$ cat src/rtl/font_rom_arbiter.sv
// Three-way round-robin arbiter for one shared font ROM.
// The owner's digit and row go to the ROM. The returned row is reduced to one
// registered pixel. Ownership rotates after HOLD_MAX cycles, but only when
// another requester is waiting.
module font_rom_arbiter #(
    parameter int HOLD_MAX = 8
) (
    input  logic       clk,
    input  logic       reset,
    input  logic [2:0] req,
    input  logic [3:0] bcd0,
    input  logic [3:0] bcd1,
    input  logic [3:0] bcd2,
    input  logic [3:0] row0,
    input  logic [3:0] row1,
    input  logic [3:0] row2,
    input  logic [2:0] col0,
    input  logic [2:0] col1,
    input  logic [2:0] col2,
    output logic [3:0] rom_char,
    output logic [3:0] rom_row,
    input  logic [7:0] rom_data,
    output logic [2:0] gnt,
    output logic       pix_valid,
    output logic [1:0] pix_id,
    output logic       pix_bit,
    output logic       busy
);

    typedef enum logic {IDLE, OWN} state_t;

    state_t     state;
    logic [1:0] owner;
    logic [1:0] ptr;
    logic [3:0] hold_cnt;

    logic [3:0] sel_bcd;
    logic [3:0] sel_row;
    logic [2:0] sel_col;
    logic [2:0] bit_idx;
    logic       own_req;
    logic [2:0] others;
    logic [1:0] win;

    // Requester index that follows x, modulo 3.
    function automatic logic [1:0] rr_next(input logic [1:0] x);
        return (x >= 2'd2) ? 2'd0 : x + 2'd1;
    endfunction

    // Search order after last: last+1, then last+2, then last itself.
    // The caller only uses the result when mask is non-zero.
    function automatic logic [1:0] rr_pick(input logic [2:0] mask, input logic [1:0] last);
        logic [1:0] c1, c2, c3;
        c1 = rr_next(last);
        c2 = rr_next(c1);
        c3 = rr_next(c2);
        if (mask[c1])      return c1;
        else if (mask[c2]) return c2;
        else               return c3;
    endfunction

    // Select the owner's digit, row and column.
    always_comb begin
        sel_bcd = bcd0;
        sel_row = row0;
        sel_col = col0;
        case (owner)
            2'd1:    begin sel_bcd = bcd1; sel_row = row1; sel_col = col1; end
            2'd2:    begin sel_bcd = bcd2; sel_row = row2; sel_col = col2; end
            default: ;
        endcase
    end

    // The ROM address is driven only while someone owns the ROM.
    // Non-BCD digit codes select the blank glyph.
    always_comb begin
        rom_char = 4'd0;
        rom_row  = 4'd0;
        if (state == OWN) begin
            rom_char = (sel_bcd > 4'd9) ? 4'hA : sel_bcd;
            rom_row  = sel_row;
        end
    end

    // Pick the next winner.
    // A rotation after a full hold excludes the current owner.
    // Every other decision considers the whole request vector.
    always_comb begin
        bit_idx = 3'd7 - sel_col;
        own_req = req[owner];
        others  = req & ~(3'b001 << owner);
        win     = rr_pick(req, ptr);
        if (state == OWN && own_req)
            win = rr_pick(others, ptr);
    end

    assign busy = (state == OWN);

    // Arbitration FSM, hold counter and registered pixel output.
    always_ff @(posedge clk) begin
        if (!reset) begin
            state     <= IDLE;
            gnt       <= 3'b000;
            owner     <= 2'd0;
            ptr       <= 2'd2;
            hold_cnt  <= 4'd0;
            pix_valid <= 1'b0;
            pix_id    <= 2'd0;
            pix_bit   <= 1'b0;
        end else begin
            case (state)
                IDLE: begin
                    pix_valid <= 1'b0;
                    if (|req) begin
                        state    <= OWN;
                        gnt      <= 3'b001 << win;
                        owner    <= win;
                        ptr      <= win;
                        hold_cnt <= 4'd1;
                    end else begin
                        gnt <= 3'b000;
                    end
                end
                OWN: begin
                    if (own_req) begin
                        pix_valid <= 1'b1;
                        pix_id    <= owner;
                        pix_bit   <= rom_data[bit_idx];
                        if (hold_cnt < 4'(HOLD_MAX)) begin
                            hold_cnt <= hold_cnt + 4'd1;
                        end else if (|others) begin
                            gnt      <= 3'b001 << win;
                            owner    <= win;
                            ptr      <= win;
                            hold_cnt <= 4'd1;
                        end
                    end else begin
                        pix_valid <= 1'b0;
                        if (|req) begin
                            gnt      <= 3'b001 << win;
                            owner    <= win;
                            ptr      <= win;
                            hold_cnt <= 4'd1;
                        end else begin
                            state    <= IDLE;
                            gnt      <= 3'b000;
                            hold_cnt <= 4'd0;
                        end
                    end
                end
                default: state <= IDLE;
            endcase
        end
    end

endmodule

$ cat config.mk
export PLATFORM = ihp-sg13g2
export DESIGN_NAME = font_rom_arbiter
export DESIGN_NICKNAME = d
export VERILOG_FILES = /design/src/rtl/font_rom_arbiter.sv
export SDC_FILE = /design/constraint.sdc
export NUM_CORES = 1
export LEC_CHECK = 0
export ABC_CLOCK_PERIOD_IN_PS = 1950
export BUFFER_PORTS_ARGS = -buffer_cell sg13g2_buf_2
export CORE_UTILIZATION = 54
export DETAILED_ROUTE_END_ITERATION = 8
export HOLD_SLACK_MARGIN = 0.1
export PLACE_DENSITY = 0.94
export SKIP_CTS_REPAIR_TIMING = 1
export SYNTH_ARGS = -nofsm -noshare
export SYNTH_HDL_FRONTEND = slang
export SYNTH_SLANG_ARGS = --single-unit
$ cat constraint.sdc
create_clock -name clk -period 1.95 [get_ports clk]
set_input_delay 0.0975 -clock clk [delete_from_list [all_inputs] [get_ports clk]]
set_output_delay 0.0975 -clock clk [all_outputs]
set_load 0.03 [all_outputs]
==> results of run 1 <==
## worst min path at each step
stage / start / endpoint / slack, ns / depth (start not counted)
5_1_grt: reset / hold_cnt[1] / 0.12 / 3
6_report: reset / hold_cnt[1] / 0.12 / 3
4_1_cts: reset / hold_cnt[1] / 0.12 / 3
3_5_place_dp: reset / hold_cnt[1] / 0.30 / 3
3_3_place_gp: gnt[0] / gnt[0] / 0.28 / 2
2_1_floorplan: req[1] / pix_id[0] / 0.29 / 3
## cells by family after synthesis
group / after synthesis
AOI/OAI and AO/OA: 40
xor gates and xnor gates: 1
buffers and inverters: 16
DFF: 15
muxes: 25
other: 1
and+or+nand+nor: 75
## tightest hold or removal path, cell delays in order
cell,delay [ns]
buf_2,0.08
o21ai_1,0.04
a21oi_1,0.03
## registers in the layout, indices dropped and copies added, names as in the netlist
| name | cells |
|---|---|
| gnt | 3 |
| pix_bit | 1 |
| hold_cnt | 4 |
| pix_valid | 1 |
| owner | 2 |
| pix_id | 2 |
| busy | 1 |
| ptr | 1 |
## per-layer routing
layer	routed length, µm	vias up	share of wire
Metal1	-	765	-
Metal2	3030	585	0.55
Metal3	2280	33	0.41
Metal4	183	0	0.033
Metal5	0	-	0
## Yosys cell counts, types with 2 or more instances
cell and number:
a21o_1 4, a21oi_1 15, a22oi_1 5, and2_1 5, buf_1 4, buf_2 2
dfrbpq_1 15, inv_1 8, mux2_1 23, nand2_1 11, nand2b_1 11, nand3_1 6
nor2_1 26, nor2b_1 3, nor3_1 4, nor4_1 2, o21ai_1 14, or2_1 2
## area by class of cell
class | count | area [µm²] | share of cell area
clock buffers | 5 | 45.4 | 0.0147
clock inverters | 1 | 5.44 | 0.00176
inverters | 8 | 43.5 | 0.0141
multi-input cells | 141 | 1530 | 0.494
flip-flops and latches | 15 | 735 | 0.238
tie cells | 15 | 109 | 0.0352
repair buffers | 71 | 626 | 0.203
## power groups by stage
stage	combinational, mW	sequential, mW	clock [mW]
after floorplan	0.195	0.471	0
after global routing	0.314	0.460	0.139
after global placement	0.279	0.463	0
after detailed placement	0.286	0.464	0
final	0.289	0.458	0.119
after CTS	0.288	0.459	0.122
## stage by stage
stage,instance area (µm²),util,power [mW]
2_1_floorplan,2500,-,0.665
3_3_place_gp,3040,0.714,0.742
3_5_place_dp,3040,0.714,0.751
4_1_cts,3090,0.726,0.869
5_1_grt,3090,0.726,0.913
6_report,3090,0.726,0.867
==> results.py, run 1 <==
metrics = {
    "run_status": {
        "status": "complete, no violations",
    },
    "route": {
        "drt_pre_antenna_iters": 4,
        "wl_mm": 5.50,
        "antenna_left": 0,
        "drt-initial-drc-count": 115,
        "drc_errors": 0,
        "vias_per_cell": 5.40,
        "via_count": 1383,
        "wl_per_cell_um": 21.5,
    },
    "grt": {
        "top_usage_layer": "Metal2",
        "antenna_found_initial": 0,
        "grt_pass1_vias": 1389,
        "global_route.usage.total": 0.0746,
        "grt_overflow_total": 0,
        "grt_max_degree": 9,
        "grtUsagemetal2": 0.201,
        "use_metal3": 0.108,
        "grt_pass1_wl_mm": 8.75,
        "use_metal4": 0.00329,
    },
    "clock_tree": {
        "clk_latency_ns": 0.17,
        "cts_buffer_depth": 2,
        "h-tree-depth": 2,
        "cts_tree": "done",
        "cts_sinks": 15,
        "cts_buffers": 5,
        "root_buffer": "buf_2",
        "clk_pin_slew_ns": 0.05,
    },
    "placed_design": {
        "place_congestion": 0.609,
        "dp_cells": 250,
        "io_buffers": 61,
        "dp_worst_setup_slack_ns": 0.579,
        "post-dp-hpwl_mm": 4.74,
    },
    "floorplan": {
        "pin_count": 62,
        "die_area_um2": 10300,
        "fp.dieW_um": 102,
        "rows": 17,
        "die_h_um": 102,
        "tap_cells": 0,
        "core_um2": 4260,
        "initial_utilization": 0.563,
    },
    "worst_setup_path": {
        "cp_num_buf_inv": 3,
        "worstPathRequired_ns": 1.85,
        "critPathMaxFanout": 8,
        "rr_startpoint": "owner[1]",
        "cp-endpoint": "rom_char[0]",
        "startpoint": "owner[0]",
        "end_kind": "output pin",
        "cpLargestDelayFamily": "buffers and inverters",
        "critPathMaxStageDelay_ns": 0.22,
        "rrSetupSlack_ns": 0.56,
        "critPathArrivalTime_ns": 1.45,
        "ff2ff_path_depth": 7,
        "slowest_stage": "dfrbpq_1",
        "criticalPathCategory": "reg2out",
        "worstSetupPathDepth": 8,
        "cp_common_cell": "buf_1",
        "reg2reg_to": "pix_bit",
        "worstSetupStartpointType": "flop",
        "path_cells": "buf_1, buf_1, mux2_1, nor2_1, a21oi_1, o21ai_1, and3_1, buf_2",
    },
    "pwr": {
        "power.density_nw_per_um2": 280,
        "combPwrFrac": 0.333,
        "pwr-share-seq": 0.529,
        "switching_share": 0.268,
        "clockPowerShare": 0.138,
        "vdd_ir_drop_max_mv": 2.41,
        "p_int_mw": 0.634,
        "p_sw_mw": 0.233,
        "leakage_nw": 86.1,
    },
    "sta": {
        "hold_violations": 0,
        "fin_crit_ns": 1.55,
        "max_freq_mhz": 646,
        "slew_headroom": 0.926,
        "finalSetupTns_ns": 0,
        "tightestPinTransition_ns": 0.186,
        "drv_slew": 0,
        "fin_crit_sh": 0.794,
        "finalSetupViolCount": 0,
        "worst_hold_slack_ns": 0.121,
        "fin_ws_ns": 0.401,
        "fin_worst_skew_ns": 0.00571,
        "drv_fanout": 0,
        "rsz0062_at_grt": "no",
    },
    "synthesis": {
        "synth_mux_area_frac": 0.198,
        "syn_avg_cell_area_um2": 13.9,
        "synth_top_area_cell": "dfrbpq_1",
        "synth.distinct_cells": 31,
        "synth_seq_cells": 15,
        "ys_top_cells_by_area": "dfrbpq_1, mux2_1, nor2_1, a21oi_1, o21ai_1",
        "synth_compound_area_frac": 0.166,
        "synth-main-ff-cell": "dfrbpq_1",
        "synth_xor_area_frac": 0.00606,
        "syn_area_um2": 2400,
        "synth_comb_area_leader": "simple AND/OR/NAND/NOR gates",
        "synth_top_cell_area_share": 0.307,
        "synthCells": 173,
        "yosysWarnings": 1,
        "yosysSeqAreaShare": 0.307,
        "synthSimpleGateAreaFrac": 0.266,
    },
    "finish": {
        "nFillCells": 233,
        "layout-drive-gt1-share": 0.273,
        "area_delta_synth_final_pct": 28.9,
        "final_common_cell": "buf_2",
        "mostFrequentLayoutCells": "buf_2, nor2_1, mux2_1",
        "final_nets": 303,
        "layoutNonFillerInstCount": 256,
        "n_antenna_cell": 0,
    },
    "hold_path": {
        "holdCritPathClass": "in2reg",
    },
    "job": {
        "drv_cap": 0,
    },
}
No activity file was read; power rests on OpenSTA's default activity.
==> run 2: changes to the inputs <==
- ABC_AREA: unset -> 1
- ABC_CLOCK_PERIOD_IN_PS: 1950 -> 1400
- CORE_UTILIZATION: 54 -> 44
- PLACE_DENSITY: 0.94 -> 0.84
- clock period: 1.95 -> 1.4 ns (I/O delays scaled with it)
==> run 2 against run 1 <==
- clock-buffer cell count unchanged
- critical path depth unchanged
- wire length up 1.3%
- clock skew up 0.00057 ns
- sequential cell count unchanged
- largest power group unchanged
==> results.py, run 2 <==
metrics = {
    "placed_design": {
        "dp_cells": 268,
        "place_area_um2": 2880,
        "place_congestion": 0.493,
        "post-dp-hpwl_mm": 4.70,
        "io_buffers": 61,
    },
    "hold_path": {
        "hold_depth": 3,
        "min_to": "busy",
        "holdCritPathClass": "in2reg",
        "min-delay-start": "req[0]",
    },
    "worst_setup_path": {
        "criticalPathCategory": "reg2out",
        "rrSetupSlack_ns": 0.12,
        "end_kind": "output pin",
        "reg2reg_to": "pix_bit",
        "ff2ff_path_depth": 13,
        "critPathArrivalTime_ns": 1.27,
        "worstSetupStartpointType": "flop",
        "worstPathRequired_ns": 1.33,
        "rr_startpoint": "owner[0]",
        "critPathMaxFanout": 6,
    },
    "sta": {
        "worst_hold_slack_ns": 0.178,
        "finalSetupViolCount": 0,
        "fin_worst_skew_ns": 0.00629,
        "fin_crit_sh": 0.954,
        "fin_crit_ns": 1.34,
        "drv_slew": 0,
        "slew_headroom": 0.908,
        "tightestPinTransition_ns": 0.232,
        "max_freq_mhz": 749,
        "hold_violations": 0,
        "drv_fanout": 0,
    },
    "finish": {
        "final_nets": 329,
        "layoutNonFillerInstCount": 282,
        "nFillCells": 281,
        "final_cell_area_um2": 3040,
        "largest_reg_flops": 4,
        "area_delta_synth_final_pct": 35.0,
        "largest_register": "hold_cnt",
        "final_common_cell": "buf_2",
        "multi_input_area_um2": 1280,
        "final_util": 0.628,
        "seq_area_um2": 738,
        "layout-drive-gt1-share": 0.305,
        "reg.largest.list": "hold_cnt (4), gnt (3)",
        "mostFrequentLayoutCells": "buf_2, nand2_1, inv_1, nor2_1, a21oi_1",
        "n_antenna_cell": 0,
    },
    "synthesis": {
        "syn_avg_cell_area_um2": 11.9,
        "synthCells": 189,
        "yosysSeqAreaShare": 0.327,
        "synth_common_cells": "nand2_1, inv_1, a21oi_1, nor2_1",
        "synth_compound_area_frac": 0.165,
        "synth_xor_area_frac": 0.0194,
        "synth_comb_area_leader": "simple AND/OR/NAND/NOR gates",
        "synth_top_area_cell": "dfrbpq_1",
        "yosysWarnings": 1,
        "synth_seq_cells": 15,
        "synth_top_cell_area_share": 0.327,
        "synth_mux_area_frac": 0,
        "yosysMostFrequentCell": "nand2_1",
        "synth.distinct_cells": 26,
        "ys_top_cells_by_area": "dfrbpq_1, nand2_1, a21oi_1, nand3_1, nor2_1",
        "syn_area_um2": 2250,
        "synth-main-ff-cell": "dfrbpq_1",
        "synthSimpleGateAreaFrac": 0.385,
    },
    "pwr": {
        "power.density_nw_per_um2": 522,
        "vdd_ir_drop_max_mv": 5.29,
        "leakage_nw": 127,
    },
    "route": {
        "wl_per_cell_um": 19.7,
        "antenna_left": 0,
        "drt-initial-drc-count": 73,
        "vias_per_cell": 5.33,
        "drt_pre_antenna_iters": 4,
        "wl_mm": 5.57,
        "drc_errors": 0,
        "via_count": 1504,
    },
    "grt": {
        "grt_pass1_vias": 1349,
        "grt_max_degree": 8,
        "grt_overflow_total": 0,
        "grt_pass1_wl_mm": 8.43,
        "antenna_found_initial": 0,
        "global_route.usage.total": 0.0688,
    },
    "clock_tree": {
        "cts_buffer_depth": 2,
        "clk_pin_slew_ns": 0.04,
        "cts_sinks": 15,
        "h-tree-depth": 2,
        "cts_buffers": 5,
        "cts_tree": "done",
        "clk_latency_ns": 0.19,
        "root_buffer": "buf_4",
    },
    "run_status": {
        "status": "complete, no violations",
    },
    "job": {
        "drv_cap": 0,
    },
    "floorplan": {
        "pin_count": 62,
        "core_um2": 4830,
        "die_h_um": 106,
        "rows": 18,
        "fp.dieW_um": 106,
        "tap_cells": 0,
        "initial_utilization": 0.465,
        "die_area_um2": 11300,
    },
}
-- run 2: cell types whose count changed in the layout (fill, tap and decap cells not counted), moves of 5 or more --
| cell | previous run | this run |
|---|---|---|
| a22oi_1 | 5 | 10 |
| buf_4 | 0 | 5 |
| inv_1 | 9 | 20 |
| mux2_1 | 23 | 0 |
| nand2_1 | 11 | 38 |
| nand2b_1 | 11 | 2 |
| nand3_1 | 6 | 15 |
| nor2_1 | 26 | 18 |
| nor2_2 | 0 | 5 |
| nor2b_1 | 3 | 12 |
-- run 2: logic make-up after synthesis --
family          Yosys count
simple gates            103
compound gates           39
xor+xnor                  3
other cells               1
buf+inv                  28
flops                    15
-- run 2: cell type report --
type,count,area share
clock buffers,5,0.0239
multi-input cells,145,0.422
flip-flops and latches,15,0.243
clock inverters,1,0.00179
inverters,24,0.0484
tie cells,15,0.0359
repair buffers,77,0.225
-- run 2: critical path, stage by stage (launching register included) --
cell,delay [ns]
dfrbpq_2,0.24
nor2_2,0.08
buf_2,0.12
a22oi_1,0.09
o21ai_1,0.09
o21ai_1,0.14
nand2_1,0.10
a21oi_1,0.08
buf_2,0.14
-- run 2: per-stage QoR --
step                total power, mW  setup slack [ns]  setup TNS, ns
floorplan                      1.15             0.242              0
global placement               1.30             0.205              0
detailed placement             1.31             0.143              0
CTS                            1.55           -0.0103        -0.0103
global route                   1.68           -0.0239        -0.0361
finish                         1.58            0.0645              0
-- run 2: report_power, final --
group | switching, mW | total (mW) | internal [mW]
combinational | 0.395 | 0.654 | 0.259
sequential | 0.0333 | 0.690 | 0.656
clock | 0.107 | 0.240 | 0.133
total | 0.535 | 1.58 | 1.05
-- run 2: worst max path at each step --
| stage | cells after the start | end | startpoint |
|---|---|---|---|
| after floorplan | 8 | rom_char[0] | owner[0] |
| after global placement | 10 | gnt[2] | owner[0] |
| after detailed placement | 9 | owner[1] | owner[0] |
| after CTS | 9 | rom_char[0] | owner[1] |
| after global routing | 8 | rom_char[0] | owner[0] |
| final | 8 | rom_char[0] | owner[0] |
-- run 2: metal layers --
layer	track usage	part of all wire	wire, µm
Metal2	0.198	0.60	3360
Metal3	0.0913	0.35	1950
Metal4	0	0.046	258
Metal5	0	0	0
==> run 3: changes to the inputs <==
- RECOVER_POWER: unset -> 50
==> run 3 against run 2 <==
- final cell count unchanged
- via count rose by 0.40%
- clock power is essentially flat
- register-to-register slack hardly changed
- design area fell by 0.66%
- worst hold slack got worse by 0.0089 ns
- non-clock buffer count is the same
- first-iteration DRC count increased by 1.4%
- critical path depth is the same
==> results.py, run 3 (synthesized netlist as in run 2, its figures left out) <==
metrics = {
    "finish": {
        "largest_register": "hold_cnt",
        "seq_area_um2": 738,
        "reg.largest.list": "hold_cnt (4), gnt (3)",
        "area_delta_synth_final_pct": 34.1,
        "multi_input_area_um2": 1280,
        "mostFrequentLayoutCells": "buf_2, nand2_1, buf_1, inv_1",
        "layout-drive-gt1-share": 0.266,
        "n_antenna_cell": 0,
        "final_nets": 329,
        "largest_reg_flops": 4,
        "final_common_cell": "buf_2",
        "nFillCells": 285,
        "final_cell_area_um2": 3020,
    },
    "grt": {
        "grt_pass1_wl_mm": 8.43,
        "antenna_found_initial": 0,
        "global_route.usage.total": 0.0688,
        "grt_overflow_total": 0,
        "grt_max_degree": 8,
        "grt_pass1_vias": 1349,
    },
    "worst_setup_path": {
        "slowest_stage": "dfrbpq_2",
        "worstPathRequired_ns": 1.33,
        "criticalPathCategory": "reg2out",
        "cpLargestDelayFamily": "compound AO/OA/AOI/OAI gates",
        "end_kind": "output pin",
        "critPathArrivalTime_ns": 1.27,
        "worstSetupStartpointType": "flop",
        "critPathMaxStageDelay_ns": 0.24,
        "critPathMaxFanout": 6,
        "cp_num_buf_inv": 2,
        "path_cells": "nor2_2, buf_2, a22oi_1, o21ai_1, o21ai_1, nand2_1, a21oi_1, buf_2",
    },
    "route": {
        "vias_per_cell": 5.35,
        "via_count": 1510,
        "drt_pre_antenna_iters": 4,
        "wl_per_cell_um": 19.7,
        "drc_errors": 0,
        "antenna_left": 0,
        "drt-initial-drc-count": 74,
        "wl_mm": 5.57,
    },
    "sta": {
        "fin_ws_ns": 0.0563,
        "fin_crit_ns": 1.34,
        "fin_worst_skew_ns": 0.00624,
        "fin_crit_sh": 0.960,
        "max_freq_mhz": 744,
        "tightestPinTransition_ns": 0.227,
        "slew_headroom": 0.909,
        "drv_slew": 0,
        "finalSetupViolCount": 0,
        "drv_fanout": 0,
        "hold_violations": 0,
    },
    "floorplan": {
        "initial_utilization": 0.465,
        "tap_cells": 0,
        "fp.dieW_um": 106,
        "pin_count": 62,
        "die_area_um2": 11300,
        "rows": 18,
        "die_h_um": 106,
        "core_um2": 4830,
    },
    "pwr": {
        "switching_share": 0.340,
        "p_sw_mw": 0.536,
        "combPwrFrac": 0.410,
        "clockPowerShare": 0.152,
        "leakage_nw": 127,
        "vdd_ir_drop_max_mv": 5.29,
        "p_int_mw": 1.04,
        "power.density_nw_per_um2": 522,
        "pwr-share-seq": 0.438,
    },
    "clock_tree": {
        "cts_tree": "done",
        "root_buffer": "buf_4",
        "clk_pin_slew_ns": 0.04,
        "clk_latency_ns": 0.19,
        "cts_buffer_depth": 2,
        "cts_sinks": 15,
        "h-tree-depth": 2,
        "cts_buffers": 5,
    },
    "placed_design": {
        "post-dp-hpwl_mm": 4.70,
        "place_area_um2": 2880,
        "dp_worst_setup_slack_ns": 0.143,
        "io_buffers": 61,
        "place_congestion": 0.493,
    },
    "run_status": {
        "status": "complete, no violations",
    },
    "job": {
        "drv_cap": 0,
    },
    "hold_path": {
        "holdCritPathClass": "in2reg",
    },
}
==> run 3: cell types whose count changed in the layout (fill, tap and decap cells not counted) <==
cell   before  now
buf_2      63   52
buf_1      13   24
==> run 3: tightest hold or removal path, delay by kind of cell <==
kind	cells	cell delay (ns)
buffers and inverters	1	0.07
AND/OR/NAND/NOR	2	0.14
==> run 3: cell type report <==
class,instances,share of cell area
repair buffers,77,0.220
clock inverters,1,0.00181
multi-input cells,145,0.425
inverters,24,0.0487
flip-flops and latches,15,0.245
tie cells,15,0.0361
clock buffers,5,0.0241
==> run 3: path summary, 6_finish.rpt <==
kind | startpoint | endpoint | slack [ns] | depth (start not counted)
worst max-delay path | owner[0] | rom_char[0] | 0.06 | 8
worst min-delay path | req[0] | busy | 0.17 | 3
worst max register to register | owner[0] | pix_bit | 0.12 | 13
worst min register to register | gnt[0] | gnt[0] | 0.30 | 2
==> run 3: through the flow <==
| step | total power [mW] | setup TNS (ns) | cells | utilization | hold slack, ns |
|---|---|---|---|---|---|
| global route | 1.67 | -0.0361 | 282 | 0.624 | 0.178 |
| global placement | 1.30 | 0 | 268 | 0.595 | 0.258 |
| detailed placement | 1.31 | 0 | 268 | 0.595 | 0.259 |
| floorplan | 1.15 | 0 | 203 | - | 0.157 |
| CTS | 1.55 | -0.0103 | 274 | 0.611 | 0.0633 |
| finish | 1.58 | 0 | 282 | 0.624 | 0.169 |
==> run 3: power by group through the flow <==
stage	registers (mW)	clock network (mW)	logic, mW
floorplan	0.716	0	0.430
global placement	0.690	0	0.610
detailed placement	0.692	0	0.615
CTS	0.686	0.243	0.618
global route	0.693	0.260	0.716
finish	0.690	0.240	0.646
==> run 3: layer usage <==
layer / routed length (µm) / part of all wire / global-route usage / vias to the layer above
Metal5: 0 / 0 / 0 / -
Metal4: 198 / 0.036 / 0 / 0
Metal3: 1960 / 0.35 / 0.0913 / 52
Metal2: 3410 / 0.61 / 0.198 / 657
Metal1: - / - / - / 801
